`config.mk`:
```
export PLATFORM = ihp-sg13g2
export DESIGN_NAME = video_timing_gen_flat
export DESIGN_NICKNAME = d
export VERILOG_FILES = /design/src/rtl/video_timing_pkg.sv /design/src/rtl/video_timing_gen_if.sv /design/src/rtl/timing_axis.sv /design/src/rtl/video_timing_gen.sv /design/src/flat_wrapper.sv
export SDC_FILE = /design/constraint.sdc
export NUM_CORES = 1
export LEC_CHECK = 0
export BUFFER_PORTS_ARGS = -buffer_cell sg13g2_buf_1
export CORE_ASPECT_RATIO = 0.5
export CORE_MARGIN = 24
export CORE_UTILIZATION = 56
export CTS_CLUSTER_SIZE = 4
export DETAILED_ROUTE_END_ITERATION = 16
export GPL_ROUTABILITY_DRIVEN = 0
export PLACE_DENSITY = 0.79
export SYNTH_ARGS = -nofsm -noshare
export SYNTH_HDL_FRONTEND = slang
export SYNTH_SLANG_ARGS = --single-unit
```
`constraint.sdc`:
```
create_clock -name clock -period 5 [get_ports clock]
set_input_delay 1.25 -clock clock [delete_from_list [all_inputs] [get_ports clock]]
set_output_delay 1.25 -clock clock [all_outputs]
set_load 0.005 [all_outputs]
```
`src/rtl/video_timing_pkg.sv`:
```
// Shared definitions for the raster timing generator: axis segment encoding
// and the power-on video mode (1920x1080, CEA-861 1080p timing).
package video_timing_pkg;

    // Segment an axis counter is currently in; order follows the raster.
    localparam logic [1:0] ST_ACTIVE = 2'd0;
    localparam logic [1:0] ST_FRONT  = 2'd1;
    localparam logic [1:0] ST_SYNC   = 2'd2;
    localparam logic [1:0] ST_BACK   = 2'd3;

    // Power-on mode, horizontal axis (pixels).
    localparam int DEF_HACTIVE = 1920;
    localparam int DEF_HFRONT  = 88;
    localparam int DEF_HSYNC   = 44;
    localparam int DEF_HBACK   = 148;

    // Power-on mode, vertical axis (lines).
    localparam int DEF_VACTIVE = 1080;
    localparam int DEF_VFRONT  = 4;
    localparam int DEF_VSYNC   = 5;
    localparam int DEF_VBACK   = 36;

endpackage

```
`src/rtl/video_timing_gen_if.sv`:
```
// Timing generator bundle: run control, mode configuration and the raster
// outputs. The generator is the master; the pixel path / controller is the slave.
interface video_timing_gen_if #(
    parameter int busWidth = 12
);
    logic                enable;
    logic [busWidth-1:0] hActive;
    logic [busWidth-1:0] hFront;
    logic [busWidth-1:0] hSync;
    logic [busWidth-1:0] hBack;
    logic [busWidth-1:0] vActive;
    logic [busWidth-1:0] vFront;
    logic [busWidth-1:0] vSync;
    logic [busWidth-1:0] vBack;
    logic                hSyncPol;
    logic                vSyncPol;
    logic                cfgUpdate;

    logic                deOut;
    logic                hSyncOut;
    logic                vSyncOut;
    logic [busWidth-1:0] hPos;
    logic [busWidth-1:0] vPos;
    logic                lineStart;
    logic                frameStart;
    logic                cfgPending;

    modport master (
        input  enable, hActive, hFront, hSync, hBack,
               vActive, vFront, vSync, vBack, hSyncPol, vSyncPol, cfgUpdate,
        output deOut, hSyncOut, vSyncOut, hPos, vPos, lineStart, frameStart, cfgPending
    );

    modport slave (
        output enable, hActive, hFront, hSync, hBack,
               vActive, vFront, vSync, vBack, hSyncPol, vSyncPol, cfgUpdate,
        input  deOut, hSyncOut, vSyncOut, hPos, vPos, lineStart, frameStart, cfgPending
    );

endinterface

```
`src/rtl/timing_axis.sv`:
```
// One raster axis: position counter plus a four-segment FSM
// (ACTIVE -> FRONT -> SYNC -> BACK). inActive/inSync describe the position
// that is loaded at the coming edge, so the parent can register them in step
// with pos. wrap flags an advance that returns pos to 0.
module timing_axis
    import video_timing_pkg::*;
#(
    parameter int busWidth = 12
) (
    input  logic                clock,
    input  logic                reset,
    input  logic                advance,
    input  logic [busWidth-1:0] actLen,
    input  logic [busWidth-1:0] frontLen,
    input  logic [busWidth-1:0] syncLen,
    input  logic [busWidth-1:0] backLen,
    output logic [busWidth-1:0] pos,
    output logic                inActive,
    output logic                inSync,
    output logic                wrap
);

    localparam int sumWidth = busWidth + 2;

    logic [1:0]          state;
    logic [1:0]          stateNext;
    logic [busWidth-1:0] posNext;
    logic [sumWidth-1:0] endActive;
    logic [sumWidth-1:0] endFront;
    logic [sumWidth-1:0] endSync;
    logic [sumWidth-1:0] total;
    logic [sumWidth-1:0] posInc;

    // A zero-length segment still occupies one position, so no state is ever empty.
    function automatic logic [sumWidth-1:0] atLeastOne(input logic [busWidth-1:0] len);
        return (len == '0) ? sumWidth'(1) : sumWidth'(len);
    endfunction

    // Cumulative segment boundaries, widened so four max-length fields cannot overflow.
    always_comb begin
        endActive = atLeastOne(actLen);
        endFront  = endActive + atLeastOne(frontLen);
        endSync   = endFront + atLeastOne(syncLen);
        total     = endSync + atLeastOne(backLen);
    end

    assign posInc = sumWidth'(pos) + sumWidth'(1);
    assign wrap   = advance && (posInc >= total);

    // Next position and segment; a single step crosses at most one boundary.
    always_comb begin
        // NOTE: every output of this block gets a default first, so no path
        // leaves one unassigned and no latch is inferred.
        stateNext = state;
        posNext   = pos;
        if (advance) begin
            posNext = wrap ? '0 : pos + busWidth'(1);
            case (state)
                ST_ACTIVE: if (posInc >= endActive) stateNext = ST_FRONT;
                ST_FRONT:  if (posInc >= endFront)  stateNext = ST_SYNC;
                ST_SYNC:   if (posInc >= endSync)   stateNext = ST_BACK;
                default:   ;
            endcase
            if (wrap) begin
                stateNext = ST_ACTIVE;
            end
        end
    end

    assign inActive = (stateNext == ST_ACTIVE);
    assign inSync   = (stateNext == ST_SYNC);

    // Counter and segment registers.
    always_ff @(posedge clock or posedge reset) begin
        // NOTE: state registers use non-blocking assignments so every flop
        // samples pre-edge values, independent of statement order.
        if (reset) begin
            pos   <= '0;
            state <= ST_ACTIVE;
        end else begin
            pos   <= posNext;
            state <= stateNext;
        end
    end

endmodule

```
`src/rtl/video_timing_gen.sv`:
```
// Raster timing generator top: staging/shadow mode registers, sync polarity
// and registered raster outputs. The vertical axis advances on the horizontal
// wrap; a staged mode is applied only on the edge that enters pixel (0,0).
module video_timing_gen #(
    parameter int busWidth    = 12,
    parameter int DEF_HACTIVE = video_timing_pkg::DEF_HACTIVE,
    parameter int DEF_HFRONT  = video_timing_pkg::DEF_HFRONT,
    parameter int DEF_HSYNC   = video_timing_pkg::DEF_HSYNC,
    parameter int DEF_HBACK   = video_timing_pkg::DEF_HBACK,
    parameter int DEF_VACTIVE = video_timing_pkg::DEF_VACTIVE,
    parameter int DEF_VFRONT  = video_timing_pkg::DEF_VFRONT,
    parameter int DEF_VSYNC   = video_timing_pkg::DEF_VSYNC,
    parameter int DEF_VBACK   = video_timing_pkg::DEF_VBACK
) (
    input logic               clock,
    input logic               reset,
    video_timing_gen_if.master vt
);

    typedef struct packed {
        logic [busWidth-1:0] hActive;
        logic [busWidth-1:0] hFront;
        logic [busWidth-1:0] hSync;
        logic [busWidth-1:0] hBack;
        logic [busWidth-1:0] vActive;
        logic [busWidth-1:0] vFront;
        logic [busWidth-1:0] vSync;
        logic [busWidth-1:0] vBack;
        logic                hSyncPol;
        logic                vSyncPol;
    } timingCfg_t;

    localparam timingCfg_t defaultCfg = '{
        hActive:  busWidth'(DEF_HACTIVE),
        hFront:   busWidth'(DEF_HFRONT),
        hSync:    busWidth'(DEF_HSYNC),
        hBack:    busWidth'(DEF_HBACK),
        vActive:  busWidth'(DEF_VACTIVE),
        vFront:   busWidth'(DEF_VFRONT),
        vSync:    busWidth'(DEF_VSYNC),
        vBack:    busWidth'(DEF_VBACK),
        hSyncPol: 1'b1,
        vSyncPol: 1'b1
    };

    timingCfg_t          shadowCfg;
    timingCfg_t          stageCfg;
    timingCfg_t          requestCfg;
    logic [busWidth-1:0] hPosReg;
    logic [busWidth-1:0] vPosReg;
    logic                hWrap;
    logic                vWrap;
    logic                hInActive;
    logic                hInSync;
    logic                vInActive;
    logic                vInSync;
    logic                applyNow;
    logic                nextHPol;
    logic                nextVPol;

    assign requestCfg = '{
        hActive:  vt.hActive,
        hFront:   vt.hFront,
        hSync:    vt.hSync,
        hBack:    vt.hBack,
        vActive:  vt.vActive,
        vFront:   vt.vFront,
        vSync:    vt.vSync,
        vBack:    vt.vBack,
        hSyncPol: vt.hSyncPol,
        vSyncPol: vt.vSyncPol
    };

    timing_axis #(.busWidth(busWidth)) hAxis (
        .clock    (clock),
        .reset    (reset),
        .advance  (vt.enable),
        .actLen   (shadowCfg.hActive),
        .frontLen (shadowCfg.hFront),
        .syncLen  (shadowCfg.hSync),
        .backLen  (shadowCfg.hBack),
        .pos      (hPosReg),
        .inActive (hInActive),
        .inSync   (hInSync),
        .wrap     (hWrap)
    );

    timing_axis #(.busWidth(busWidth)) vAxis (
        .clock    (clock),
        .reset    (reset),
        .advance  (hWrap),
        .actLen   (shadowCfg.vActive),
        .frontLen (shadowCfg.vFront),
        .syncLen  (shadowCfg.vSync),
        .backLen  (shadowCfg.vBack),
        .pos      (vPosReg),
        .inActive (vInActive),
        .inSync   (vInSync),
        .wrap     (vWrap)
    );

    assign vt.hPos = hPosReg;
    assign vt.vPos = vPosReg;

    // vWrap only fires on an enabled horizontal wrap, i.e. the edge into (0,0).
    assign applyNow = vWrap && vt.cfgPending;
    assign nextHPol = applyNow ? stageCfg.hSyncPol : shadowCfg.hSyncPol;
    assign nextVPol = applyNow ? stageCfg.vSyncPol : shadowCfg.vSyncPol;

    // Mode request staging and frame-boundary hand-over to the shadow set.
    always_ff @(posedge clock or posedge reset) begin
        // NOTE: staging is a handful of flops, not a memory, so it is reset like
        // any other state; reset thereby also discards an unapplied request.
        if (reset) begin
            shadowCfg     <= defaultCfg;
            stageCfg      <= defaultCfg;
            vt.cfgPending <= 1'b0;
        end else begin
            if (applyNow) begin
                shadowCfg     <= stageCfg;
                vt.cfgPending <= 1'b0;
            end
            // A request on the apply edge itself is kept for the following frame.
            if (vt.cfgUpdate) begin
                stageCfg      <= requestCfg;
                vt.cfgPending <= 1'b1;
            end
        end
    end

    // Raster outputs, registered on the same edge that loads hPos/vPos.
    always_ff @(posedge clock or posedge reset) begin
        if (reset) begin
            vt.deOut      <= 1'b0;
            vt.hSyncOut   <= 1'b0;
            vt.vSyncOut   <= 1'b0;
            vt.lineStart  <= 1'b0;
            vt.frameStart <= 1'b0;
        end else begin
            vt.deOut      <= vt.enable && hInActive && vInActive;
            vt.hSyncOut   <= (vt.enable && hInSync) ? nextHPol : !nextHPol;
            vt.vSyncOut   <= (vt.enable && vInSync) ? nextVPol : !nextVPol;
            vt.lineStart  <= hWrap;
            vt.frameStart <= vWrap;
        end
    end

endmodule

```
`src/flat_wrapper.sv`:
```
// flat-port wrapper written by rule: the top's interface ports become plain ports
module video_timing_gen_flat 
#(
    parameter int busWidth    = 12,
    parameter int DEF_HACTIVE = video_timing_pkg::DEF_HACTIVE,
    parameter int DEF_HFRONT  = video_timing_pkg::DEF_HFRONT,
    parameter int DEF_HSYNC   = video_timing_pkg::DEF_HSYNC,
    parameter int DEF_HBACK   = video_timing_pkg::DEF_HBACK,
    parameter int DEF_VACTIVE = video_timing_pkg::DEF_VACTIVE,
    parameter int DEF_VFRONT  = video_timing_pkg::DEF_VFRONT,
    parameter int DEF_VSYNC   = video_timing_pkg::DEF_VSYNC,
    parameter int DEF_VBACK   = video_timing_pkg::DEF_VBACK
)
  (clock, reset, vt_enable, vt_hActive, vt_hFront, vt_hSync, vt_hBack, vt_vActive, vt_vFront, vt_vSync, vt_vBack, vt_hSyncPol, vt_vSyncPol, vt_cfgUpdate, vt_deOut, vt_hSyncOut, vt_vSyncOut, vt_hPos, vt_vPos, vt_lineStart, vt_frameStart, vt_cfgPending);
  video_timing_gen_if #(.busWidth(busWidth)) vt_i ();
  input logic clock;
  input logic reset;
  input wire logic [$bits(vt_i.enable)-1:0] vt_enable;
  input wire logic [$bits(vt_i.hActive)-1:0] vt_hActive;
  input wire logic [$bits(vt_i.hFront)-1:0] vt_hFront;
  input wire logic [$bits(vt_i.hSync)-1:0] vt_hSync;
  input wire logic [$bits(vt_i.hBack)-1:0] vt_hBack;
  input wire logic [$bits(vt_i.vActive)-1:0] vt_vActive;
  input wire logic [$bits(vt_i.vFront)-1:0] vt_vFront;
  input wire logic [$bits(vt_i.vSync)-1:0] vt_vSync;
  input wire logic [$bits(vt_i.vBack)-1:0] vt_vBack;
  input wire logic [$bits(vt_i.hSyncPol)-1:0] vt_hSyncPol;
  input wire logic [$bits(vt_i.vSyncPol)-1:0] vt_vSyncPol;
  input wire logic [$bits(vt_i.cfgUpdate)-1:0] vt_cfgUpdate;
  output wire logic [$bits(vt_i.deOut)-1:0] vt_deOut;
  output wire logic [$bits(vt_i.hSyncOut)-1:0] vt_hSyncOut;
  output wire logic [$bits(vt_i.vSyncOut)-1:0] vt_vSyncOut;
  output wire logic [$bits(vt_i.hPos)-1:0] vt_hPos;
  output wire logic [$bits(vt_i.vPos)-1:0] vt_vPos;
  output wire logic [$bits(vt_i.lineStart)-1:0] vt_lineStart;
  output wire logic [$bits(vt_i.frameStart)-1:0] vt_frameStart;
  output wire logic [$bits(vt_i.cfgPending)-1:0] vt_cfgPending;
  assign vt_i.enable = vt_enable;
  assign vt_i.hActive = vt_hActive;
  assign vt_i.hFront = vt_hFront;
  assign vt_i.hSync = vt_hSync;
  assign vt_i.hBack = vt_hBack;
  assign vt_i.vActive = vt_vActive;
  assign vt_i.vFront = vt_vFront;
  assign vt_i.vSync = vt_vSync;
  assign vt_i.vBack = vt_vBack;
  assign vt_i.hSyncPol = vt_hSyncPol;
  assign vt_i.vSyncPol = vt_vSyncPol;
  assign vt_i.cfgUpdate = vt_cfgUpdate;
  assign vt_deOut = vt_i.deOut;
  assign vt_hSyncOut = vt_i.hSyncOut;
  assign vt_vSyncOut = vt_i.vSyncOut;
  assign vt_hPos = vt_i.hPos;
  assign vt_vPos = vt_i.vPos;
  assign vt_lineStart = vt_i.lineStart;
  assign vt_frameStart = vt_i.frameStart;
  assign vt_cfgPending = vt_i.cfgPending;
  video_timing_gen #(.busWidth(busWidth), .DEF_HACTIVE(DEF_HACTIVE), .DEF_HFRONT(DEF_HFRONT), .DEF_HSYNC(DEF_HSYNC), .DEF_HBACK(DEF_HBACK), .DEF_VACTIVE(DEF_VACTIVE), .DEF_VFRONT(DEF_VFRONT), .DEF_VSYNC(DEF_VSYNC), .DEF_VBACK(DEF_VBACK)) u_core (.clock(clock), .reset(reset), .vt(vt_i));
endmodule
```
==> PnR_summary.wiki, run 1 <==
{| class="wikitable"
! Metric !! Value
|-
| Boundary Pins || 132
|-
| Largest net degree at the start of global routing || 17
|-
| Simple-gate portion of the synthesized area || 0.222
|-
| Total inserted antenna cells || 0
|-
| Flip-flop and latch count after synthesis || 230
|-
| Number of synthesis warnings || 1
|-
| Tot Pwr || 6010 uW
|-
| Worst-Margin Slew || 0.454 ns
|-
| Setup clock skew after layout || 0.00791 ns
|-
| DR WL/cell || 28.1 microns
|-
| Main synth FF type || sg13g2_dfrbpq_1
|-
| Violations in the final reports || max-fanout violations
|-
| Post-route core utilization || 0.639
|-
| Slowest library cell on the worst path || sg13g2_or4_1
|-
| Worst rel slew slack || 0.819
|-
| Switching fraction of total power || 0.171
|-
| Final Hold Fails || 0
|-
| Sequential group share of total power || 0.426
|-
| Area share of the largest cell type after synthesis || 0.359
|-
| Highest ir drop seen on vdd || 0.00431 V
|-
| Crit-path max FO || 8
|-
| Type of the setup path with the least slack || reg2reg
|-
| Compound-gate portion of the synthesized area || 0.174
|-
| Antenna violations before repair || 0
|-
| Power per cell area || 173 mW/mm^2
|-
| Total number of placement rows || 43
|-
| GRT Total Usage || 0.0997
|-
| Die H || 216 microns
|-
| DP Wirelength || 48600 microns
|-
| Static leakage || 1.49 uW
|-
| # Taps || 0
|-
| Mean number of vias per cell || 6.89
|-
| Placement Setup Slack || 0.118 ns
|-
| First-pass detailed-route iteration total || 7
|-
| Worst Setup Slack, final || 0.232 ns
|-
| Most frequent cells after synthesis || sg13g2_dfrbpq_1 (230), sg13g2_o21ai_1 (215), sg13g2_nand2_1 (193)
|-
| Status || complete, but fails checks
|-
| Longest Clk Path Bufs || 3
|-
| Count of max-cap constraint violations || 0
|-
| Post-Route Hold Slack || 0.278 ns
|-
| Horiz. Die Dim || 383 microns
|-
| Initial drt markers || 1185
|-
| Core region area || 0.0544 sq mm
|-
| Synthesized area divided by synthesized cell count || 14.3 sq um
|-
| Kind of path behind the tightest hold check || reg2reg
|-
| Worst stage delay on the critical path || 0.25 ns
|-
| Comb power frac || 0.047
|-
| Part of the power in the clock network || 0.526
|-
| Antenna-violating nets left || 0
|-
| Overall overflow remaining after global route || 0
|-
| Number of global-route vias before repair || 15100
|-
| Required arrival time at the worst endpoint || 5.18 ns
|-
| Count of different cell masters after synthesis || 38
|-
| Post-Synthesis Cell Area || 0.0314 sq mm
|-
| Hold_buf cts || 0
|-
| Sinks on the clock net || 230
|-
| Wire length of the first global-routing pass || 100000 microns
|-
| Post-Syn Nets || 2292
|-
| Total number of vias || 15900
|-
| Htree depth || 4
|-
| Type of element launching the critical path || flop
|-
| Portion of netlist area occupied by mux cells || 0.0780
|-
| Proportion of synthesized chip area in sequential cells || 0.359
|-
| Effective utilization at floorplan || 0.578
|-
| Combinational family with the most area after synthesis || simple AND/OR/NAND/NOR gates
|-
| CTS clock-pin slew for the worst setup and hold paths || 0.02 ns
|-
| Area added between synthesis and finish || 10.5%
|-
| Worst EP arrival || 4.95 ns
|-
| Number of buffers created by CTS || 75
|-
| Internal power contribution || 4980 uW
|-
| Count of port buffers added during placement || 131
|-
| Count of final setup violators || 0
|-
| Share of cells above drive strength 1 || 0.0646
|-
| Number of nets in the layout || 2403
|-
| Share of the clock period used by the worst path || 0.954
|-
| Residual DRC count || 0
|-
| Highest attainable clock frequency || 210 MHz
|-
| Max-fanout violation count || 1
|-
| Final wirelength || 64700 microns
|-
| XOR/XNOR share of the synthesized area || 0.0614
|-
| Clock tree root buffer cell || sg13g2_buf_16
|-
| Synthesized netlist cell count || 2190
|-
| Worst-skew pair later-pin latency || 0.31 ns
|-
| Area of the die || 0.0825 sq mm
|-
| Switching Power || 1030 uW
|-
| Final min period || 4.77 ns
|-
| TritonCTS clock tree || built
|-
| Most frequent cell on the critical path || sg13g2_a221oi_1
|-
| Cell type with the largest total area after synthesis || sg13g2_dfrbpq_1
|-
| Cell with the most instances after synthesis || sg13g2_dfrbpq_1
|-
| Area contributors post-synth || sg13g2_dfrbpq_1 (36%), sg13g2_mux2_1 (7.8%), sg13g2_o21ai_1 (6.2%)
|-
| Final max-slew violation count || 0
|-
| Nature of the critical path endpoint || flop
|}
state kept, by name (all words and copies together), names as in the netlist:
signal	cells
u_core.shadowCfg	98
u_core.stageCfg	98
u_core.hAxis.pos	12
u_core.vAxis.pos	12
u_core.hAxis.state	2
u_core.vAxis.state	2
u_core.vt.cfgPending	1
u_core.vt.deOut	1
u_core.vt.frameStart	1
u_core.vt.hSyncOut	1
u_core.vt.lineStart	1
u_core.vt.vSyncOut	1
kinds of logic after synthesis:
group,Yosys count
AO/OA/AOI/OAI,530
XOR/XNOR,133
buffers and inverters,373
flip-flops,230
multiplexers,135
AND/OR/NAND/NOR,789
final timing paths:
path	startpoint	end	slack (ns)	depth (start not counted)
max reg2reg	u_core.shadowCfg[45]$_DFFE_PP0P_	u_core.shadowCfg[53]$_DFFE_PP0P_	0.23	30
max in group asynchronous	reset	u_core.shadowCfg[69]$_DFFE_PP0P_	2.65	7
max	u_core.shadowCfg[45]$_DFFE_PP0P_	u_core.shadowCfg[53]$_DFFE_PP0P_	0.23	30
min in group asynchronous	reset	u_core.stageCfg[8]$_DFFE_PP0P_	1.21	2
min	u_core.stageCfg[20]$_DFFE_PP0P_	u_core.shadowCfg[20]$_DFFE_PP0P_	0.28	2
min reg2reg	u_core.stageCfg[20]$_DFFE_PP0P_	u_core.shadowCfg[20]$_DFFE_PP0P_	0.28	2
what timing repair did:
action,in CTS,in global routing
setup endpoints to repair,0,131
setup buffers,0,39
resized for setup,0,9
layout make-up:
cell class	instances	area (sq um)
fillers	2634	19700
multi-input cells	1587	16800
flip-flops and latches	230	11300
clock buffers	81	3670
repair buffers	313	2410
inverters	94	515
clock inverters	1	7.26
per-stage QoR:
stage                     cells  TNS, ns  cell area, sq um
after detailed placement   2185        0             30700
after global routing       2306    -1.09             34700
after floorplan            2190        0             31400
after CTS                  2267        0             34400
after global placement     2185        0             30700
final                      2306        0             34700
cell usage in the layout, fill, tap and decap left out, types with 58 or more instances in the layout:
cell and instances:
sg13g2_buf_16 81, sg13g2_nand3_1 64, sg13g2_o21ai_1 215, sg13g2_mux2_1 135
sg13g2_and2_1 58, sg13g2_a21oi_1 148, sg13g2_nor2_1 185, sg13g2_dfrbpq_1 230
sg13g2_a221oi_1 73, sg13g2_buf_1 284, sg13g2_xnor2_1 107, sg13g2_nand2_1 192
sg13g2_inv_1 92
critical path, delay by kind of cell, from the launching register on:
family	cells	cell delay (ns)
flip-flops	1	0.21
buffers and inverters	9	1.19
AND/OR/NAND/NOR	9	1.58
XOR/XNOR	1	0.17
AO/OA/AOI/OAI	11	1.49
power by group through the flow:
stage	sequential (uW)	clock (uW)	combinational [uW]
2_1_floorplan	2560	0	213
3_3_place_gp	2580	0	276
3_5_place_dp	2580	0	281
4_1_cts	2570	3170	284
5_1_grt	2570	3260	316
6_report	2560	3170	284
layer usage:
layer,global-route usage,part of all wire,vias to the layer above,wire length [microns]
Metal1,-,-,7931,-
Metal2,0.255,0.52,7264,33800
Metal3,0.153,0.42,674,27200
Metal4,0.00304,0.058,12,3730
Metal5,0,0.00082,-,53
(Power assumes the default switching activity.)
==> run 2, diff against run 1 <==
--- a/config.mk
+++ b/config.mk
@@ -6,7 +6,6 @@
 export NUM_CORES = 1
 export LEC_CHECK = 0
 export BUFFER_PORTS_ARGS = -buffer_cell sg13g2_buf_1
-export CORE_ASPECT_RATIO = 0.5
 export CORE_MARGIN = 24
 export CORE_UTILIZATION = 56
 export CTS_CLUSTER_SIZE = 4
==> run 2 against run 1 <==
Net effect:
- the run still ends with max-fanout violations unresolved
- flip-flop and latch count stayed put
- clock skew is 0.00056 ns lower
- critical path depth is 3 lower
- sequential power hardly changed
- highest routed layer unchanged
- final cell count is 0.48% lower
==> PnR_summary.wiki, run 2 (synthesis results as in run 1) <==
{| class="wikitable"
! Metric !! Value
|-
| Reg-to-Reg Start || u_core.shadowCfg[45]$_DFFE_PP0P_
|-
| Total number of vias || 16300
|-
| Switching fraction of total power || 0.174
|-
| End of the worst register-to-register path || u_core.shadowCfg[64]$_DFFE_PP1P_
|-
| Post-placement cell area || 0.0308 sq mm
|-
| Worst path depth || 27
|-
| Antenna violations before repair || 0
|-
| Setup clock skew after layout || 0.00735 ns
|-
| Status || complete, but fails checks
|-
| Largest registers || u_core.shadowCfg x98, u_core.stageCfg x98
|-
| Highest ir drop seen on vdd || 0.00254 V
|-
| Post-route core utilization || 0.626
|-
| Highest attainable clock frequency || 216 MHz
|-
| Die H || 285 microns
|-
| Count of final setup violators || 0
|-
| Launching element of the worst setup path || u_core.shadowCfg[45]$_DFFE_PP0P_
|-
| DP Wirelength || 52400 microns
|-
| Antenna-violating nets left || 0
|-
| Hold path depth || 2
|-
| Type of the setup path with the least slack || reg2reg
|-
| Initial drt markers || 1358
|-
| Worst rel slew slack || 0.790
|-
| Violations in the final reports || max-fanout violations
|-
| Commonest non-fill, non-tap cell in the layout || sg13g2_buf_1
|-
| Effective utilization at floorplan || 0.567
|-
| Kind of path behind the tightest hold check || reg2reg
|-
| Number of global-route vias before repair || 15500
|-
| Highest-count cells in the layout ignoring fill and taps || sg13g2_buf_1 (273), sg13g2_dfrbpq_1 (230), sg13g2_o21ai_1 (215), sg13g2_nand2_1 (193), sg13g2_nor2_1 (185)
|-
| Type of element launching the critical path || flop
|-
| Hold_buf cts || 0
|-
| Slowest library cell on the worst path || sg13g2_a221oi_1
|-
| # Taps || 0
|-
| Share of cells above drive strength 1 || 0.0636
|-
| Share of the clock period used by the worst path || 0.926
|-
| Area of all placed cells without fillers || 0.0347 sq mm
|-
| First-pass detailed-route iteration total || 5
|-
| Htree depth || 4
|-
| Area added between synthesis and finish || 10.4%
|-
| Mean number of vias per cell || 7.12
|-
| DR WL/cell || 29.9 microns
|-
| Family with the most delay on the worst path || compound AO/OA/AOI/OAI gates
|-
| Number of buffers created by CTS || 75
|-
| Most frequent cell on the critical path || sg13g2_a221oi_1
|-
| Crit-path max FO || 8
|-
| Number of nets in the layout || 2392
|-
| Worst reg-to-reg path cell count || 27
|-
| Final wirelength || 68500 microns
|-
| Residual DRC count || 0
|-
| Power per cell area || 173 mW/mm^2
|-
| Final Hold Fails || 0
|-
| Horiz. Die Dim || 285 microns
|-
| Largest net degree at the start of global routing || 17
|-
| Start point of the worst hold path || u_core.stageCfg[53]$_DFFE_PP0P_
|-
| Hold Path End || u_core.shadowCfg[53]$_DFFE_PP0P_
|-
| Worst stage delay on the critical path || 0.25 ns
|-
| Total number of placement rows || 62
|-
| Sequential group share of total power || 0.426
|-
| Comb power frac || 0.049
|-
| Core region area || 0.0555 sq mm
|-
| Count of port buffers added during placement || 131
|-
| Count of max-cap constraint violations || 0
|-
| GRT Total Usage || 0.107
|-
| Sinks on the clock net || 230
|-
| Max-fanout violation count || 1
|-
| Final max-slew violation count || 0
|-
| CTS clock-pin slew for the worst setup and hold paths || 0.02 ns
|-
| Overall overflow remaining after global route || 0
|-
| Wire length of the first global-routing pass || 105000 microns
|-
| Final min period || 4.63 ns
|-
| Longest Clk Path Bufs || 3
|-
| Area of the die || 0.0812 sq mm
|-
| Summed negative setup slack over all endpoints || 0 ns
|-
| Nature of the critical path endpoint || flop
|-
| Worst EP arrival || 4.88 ns
|-
| Static leakage || 1.56 uW
|-
| Worst-Margin Slew || 0.526 ns
|-
| Boundary Pins || 132
|-
| TritonCTS clock tree || built
|-
| Buffer and inverter count on the worst path || 6
|-
| Total inserted antenna cells || 0
|-
| Required arrival time at the worst endpoint || 5.24 ns
|-
| Reg2Reg Setup Slack || 0.37 ns
|-
| Clock tree root buffer cell || sg13g2_buf_8
|-
| Worst-skew pair later-pin latency || 0.39 ns
|-
| Part of the power in the clock network || 0.524
|-
| Switching Power || 1050 uW
|-
| Internal power contribution || 4970 uW
|}
==> run 2: cell count changes in the layout (fill, tap and decap cells not counted), sizes merged <==
| cell | change |
|---|---|
| buf | -11 |
==> run 2: per-layer routing <==
metal	track usage	vias up	routed length, microns
Metal5	0	-	226
Metal1	-	7919	-
Metal3	0.177	902	31200
Metal4	0.00306	42	5280
Metal2	0.258	7475	31800
==> run 2: tightest hold or removal path, stage by stage, from the launching register on <==
cell and delay [ns]:
sg13g2_dfrbpq_1 0.17, sg13g2_nand2_1 0.04, sg13g2_o21ai_1 0.04
==> run 2: final cells by class <==
class,instances,area (sq um)
Clock buffer,81,3650
Clock inverter,1,7.26
Fill cell,2730,20800
Inverter,94,515
Multi-Input combinational cell,1587,16800
Sequential cell,230,11300
Timing Repair Buffer,302,2430
==> run 2: how the worst max path moves through the flow <==
stage	slack [ns]	to
2_1_floorplan	1.09	u_core.shadowCfg[76]$_DFFE_PP0P_
3_3_place_gp	0.16	u_core.shadowCfg[56]$_DFFE_PP0P_
3_5_place_dp	0.06	u_core.shadowCfg[56]$_DFFE_PP0P_
4_1_cts	0.04	u_core.shadowCfg[64]$_DFFE_PP1P_
5_1_grt	-0.002	u_core.shadowCfg[64]$_DFFE_PP1P_
6_report	0.37	u_core.shadowCfg[64]$_DFFE_PP1P_
==> run 2: stage by stage <==
stage	hold slack, ns	power (uW)	instances	worst slack, ns
after global placement	0.274	2860	2190	0.159
after global routing	0.299	6150	2295	-0.00205
after floorplan	0.262	2780	2190	1.09
after CTS	0.282	6020	2274	0.0423
after detailed placement	0.276	2870	2190	0.0623
final	0.278	6020	2295	0.368
==> run 2: power by group through the flow <==
stage	combinational, uW	sequential, uW	clock, uW
6_report	296	2570	3150
3_3_place_gp	282	2580	0
4_1_cts	292	2570	3160
3_5_place_dp	289	2580	0
2_1_floorplan	213	2560	0
5_1_grt	325	2580	3250
==> run 2: repair_timing <==
| item | 4_1_cts | 5_1_grt |
|---|---|---|
| setup buffers | 2 | 21 |
| endpoints found under the setup margin | 8 | 127 |
| gates cloned | 0 | 0 |
| pin swaps | 1 | 16 |
| resized for setup | 0 | 1 |
==> run 3, diff against run 2 <==
--- a/config.mk
+++ b/config.mk
@@ -7,11 +7,13 @@
 export LEC_CHECK = 0
 export BUFFER_PORTS_ARGS = -buffer_cell sg13g2_buf_1
 export CORE_MARGIN = 24
-export CORE_UTILIZATION = 56
+export CORE_UTILIZATION = 55
+export CTS_CLUSTER_DIAMETER = 30
 export CTS_CLUSTER_SIZE = 4
 export DETAILED_ROUTE_END_ITERATION = 16
 export GPL_ROUTABILITY_DRIVEN = 0
-export PLACE_DENSITY = 0.79
+export PLACE_DENSITY = 0.78
 export SYNTH_ARGS = -nofsm -noshare
 export SYNTH_HDL_FRONTEND = slang
+export SYNTH_HIERARCHICAL = 1
 export SYNTH_SLANG_ARGS = --single-unit
==> run 3 against run 2 <==
Net effect:
- global-route usage rose by 0.30 points
- critical path type unchanged
- largest cell class unchanged
- maximum frequency decreased by 4.7%
- the flow still finishes with violations (max-fanout violations)
- first-iteration DRC count is 14% lower
- non-clock buffer count increased by 69
==> PnR_summary.wiki, run 3 <==
{| class="wikitable"
! Metric !! Value
|-
| Status || complete, but fails checks
|-
| Violations in the final reports || max-fanout violations
|-
| Cell type with the largest total area after synthesis || sg13g2_dfrbpq_1
|-
| Post-Syn Nets || 2126
|-
| Slowest library cell on the worst path || sg13g2_a221oi_1
|-
| Worst-Margin Slew || 0.446 ns
|-
| Most frequent cells after synthesis || sg13g2_dfrbpq_1 (230), sg13g2_mux2_1 (174), sg13g2_nor2_1 (144)
|-
| Count of max-cap constraint violations || 0
|-
| Type of the setup path with the least slack || reg2reg
|-
| Kind of path behind the tightest hold check || reg2reg
|-
| Cell with the most instances after synthesis || sg13g2_dfrbpq_1
|-
| Hold_buf cts || 0
|-
| Number of buffers created by CTS || 89
|-
| Placed cell count || 2154
|-
| Effective utilization at floorplan || 0.561
|-
| Required arrival time at the worst endpoint || 5.28 ns
|-
| DP Wirelength || 53100 microns
|-
| Total inserted antenna cells || 0
|-
| Core region area || 0.0560 sq mm
|-
| Family with the most delay on the worst path || simple AND/OR/NAND/NOR gates
|-
| Worst rel slew slack || 0.822
|-
| Number of nets in the layout || 2417
|-
| Count of different cell masters after synthesis || 36
|-
| Area share of the largest cell type after synthesis || 0.358
|-
| Total number of placement rows || 62
|-
| Main synth FF type || sg13g2_dfrbpq_1
|-
| Crit-path max FO || 8
|-
| Worst-skew pair later-pin latency || 0.41 ns
|-
| Max-fanout violation count || 1
|-
| Worst EP arrival || 5.14 ns
|-
| Area contributors post-synth || sg13g2_dfrbpq_1 (36%), sg13g2_mux2_1 (10%), sg13g2_xnor2_1 (5.4%)
|-
| Commonest non-fill, non-tap cell in the layout || sg13g2_buf_1
|-
| Number of standard cells in the layout, taps in and fillers out || 2357
|-
| Number of synthesis warnings || 6
|-
| Final Hold Fails || 0
|-
| First-pass detailed-route iteration total || 5
|-
| Setup repair after global routing missed its margin || true
|-
| Post-route core utilization || 0.657
|-
| Synthesized netlist cell count || 2024
|-
| Static leakage || 1.52 uW
|-
| Horiz. Die Dim || 287 microns
|-
| Count of port buffers added during placement || 131
|-
| Area of the die || 0.0824 sq mm
|-
| Initial drt markers || 1173
|-
| Wire length of the first global-routing pass || 108000 microns
|-
| Total number of vias || 16800
|-
| Highest-count cells in the layout ignoring fill and taps || sg13g2_buf_1 (345), sg13g2_dfrbpq_1 (230), sg13g2_mux2_1 (174), sg13g2_o21ai_1 (142), sg13g2_nor2_1 (141)
|-
| Buffer and inverter count on the worst path || 6
|-
| Nature of the critical path endpoint || flop
|-
| Highest ir drop seen on vdd || 0.00308 V
|-
| Worst stage delay on the critical path || 0.27 ns
|-
| GRT Total Usage || 0.111
|-
| Largest registers || u_core/shadowCfg x98, u_core/stageCfg x98
|-
| Longest Clk Path Bufs || 3
|-
| Number of global-route vias before repair || 15500
|-
| Clock tree root buffer cell || sg13g2_buf_8
|-
| Share of the clock period used by the worst path || 0.972
|-
| Largest net degree at the start of global routing || 17
|-
| Residual DRC count || 0
|-
| Antenna-violating nets left || 0
|-
| CTS clock-pin slew for the worst setup and hold paths || 0.02 ns
|-
| Antenna violations before repair || 0
|-
| Type of element launching the critical path || flop
|-
| Summed negative setup slack over all endpoints || 0 ns
|-
| Overall overflow remaining after global route || 0
|-
| Count of final setup violators || 0
|-
| Die H || 287 microns
|-
| Power per cell area || 185 mW/mm^2
|-
| Flip-flop and latch count after synthesis || 230
|-
| Synthesized area divided by synthesized cell count || 15.5 sq um
|-
| TritonCTS clock tree || built
|-
| Mean number of vias per cell || 7.15
|-
| Post-Synthesis Cell Area || 0.0314 sq mm
|-
| Area added between synthesis and finish || 17.1%
|-
| Htree depth || 4
|-
| # fillers || 2530
|-
| Proportion of synthesized chip area in sequential cells || 0.358
|-
| Share of cells above drive strength 1 || 0.0908
|-
| Setup clock skew after layout || 0.0234 ns
|-
| Sinks on the clock net || 230
|-
| Final max-slew violation count || 0
|-
| # Taps || 0
|-
| Final wirelength || 71600 microns
|-
| Final min period || 4.86 ns
|-
| Highest attainable clock frequency || 206 MHz
|-
| Post-Route Hold Slack || 0.298 ns
|-
| DR WL/cell || 30.4 microns
|-
| Boundary Pins || 132
|}
run 3: per-layer routing:
| layer | vias to the layer above | track usage | wire length, microns |
|---|---|---|---|
| Metal5 | - | 0 | 78 |
| Metal4 | 16 | 0.0144 | 7130 |
| Metal3 | 1019 | 0.148 | 26900 |
| Metal2 | 7746 | 0.297 | 37500 |
| Metal1 | 8062 | - | - |
run 3: final timing paths:
kind	start	end	slack (ns)	cells past startpoint
max	u_core/shadowCfg[78]$_DFFE_PP1P_	u_core/shadowCfg[52]$_DFFE_PP1P_	0.14	31
min in group asynchronous	reset	u_core/shadowCfg[60]$_DFFE_PP0P_	1.24	2
max reg2reg	u_core/shadowCfg[78]$_DFFE_PP1P_	u_core/shadowCfg[52]$_DFFE_PP1P_	0.14	31
min	u_core/stageCfg[16]$_DFFE_PP1P_	u_core/stageCfg[16]$_DFFE_PP1P_	0.30	2
max in group asynchronous	reset	u_core/stageCfg[14]$_DFFE_PP1P_	2.56	7
min reg2reg	u_core/stageCfg[16]$_DFFE_PP1P_	u_core/stageCfg[16]$_DFFE_PP1P_	0.30	2
run 3: power by group:
part	internal (uW)	switching, uW
Clock	2820	942
Combinational	164	217
Sequential	2590	65.3
run 3: kinds of logic (layout without fill, tap and decap cells):
family                 Yosys count  count (layout)  synth area share
AO/OA/AOI/OAI                  405             405             0.134
AND/OR/NAND/NOR                778             778             0.238
XOR/XNOR                       172             172            0.0794
multiplexers                   184             184             0.108
flip-flops                     230             230             0.358
buffers and inverters          255             588            0.0821
run 3: worst min-delay path: cells and delay by family (launching register included):
family,cells,cell delay (ns)
flip-flops,1,0.17
AND/OR/NAND/NOR,1,0.06
AO/OA/AOI/OAI,1,0.03
run 3: metrics by stage:
step                      worst slack, ns  total power, uW  area [sq um]
after detailed placement           -0.131             3040         31500
after global placement              0.118             3030         31500
final                               0.141             6800         36800
after CTS                          0.0610             6800         36300
after floorplan                     0.118             2940         31400
after global routing               -0.146             6960         36800
run 3: layout make-up:
type                       count  area, sq um  share of cell area
sequential                   230        11300               0.306
timing repair buffer         371         2790              0.0758
inverter                      84          459              0.0125
multi-input combinational   1539        17700               0.481
clock buffer                  97         4380               0.119
clock inverter                36          227             0.00616
run 3: what timing repair did:
item,in CTS,in global routing
setup buffers,11,59
endpoints found under the setup margin,92,116
cloned,0,0
pin swaps,8,42
resized for setup,6,22
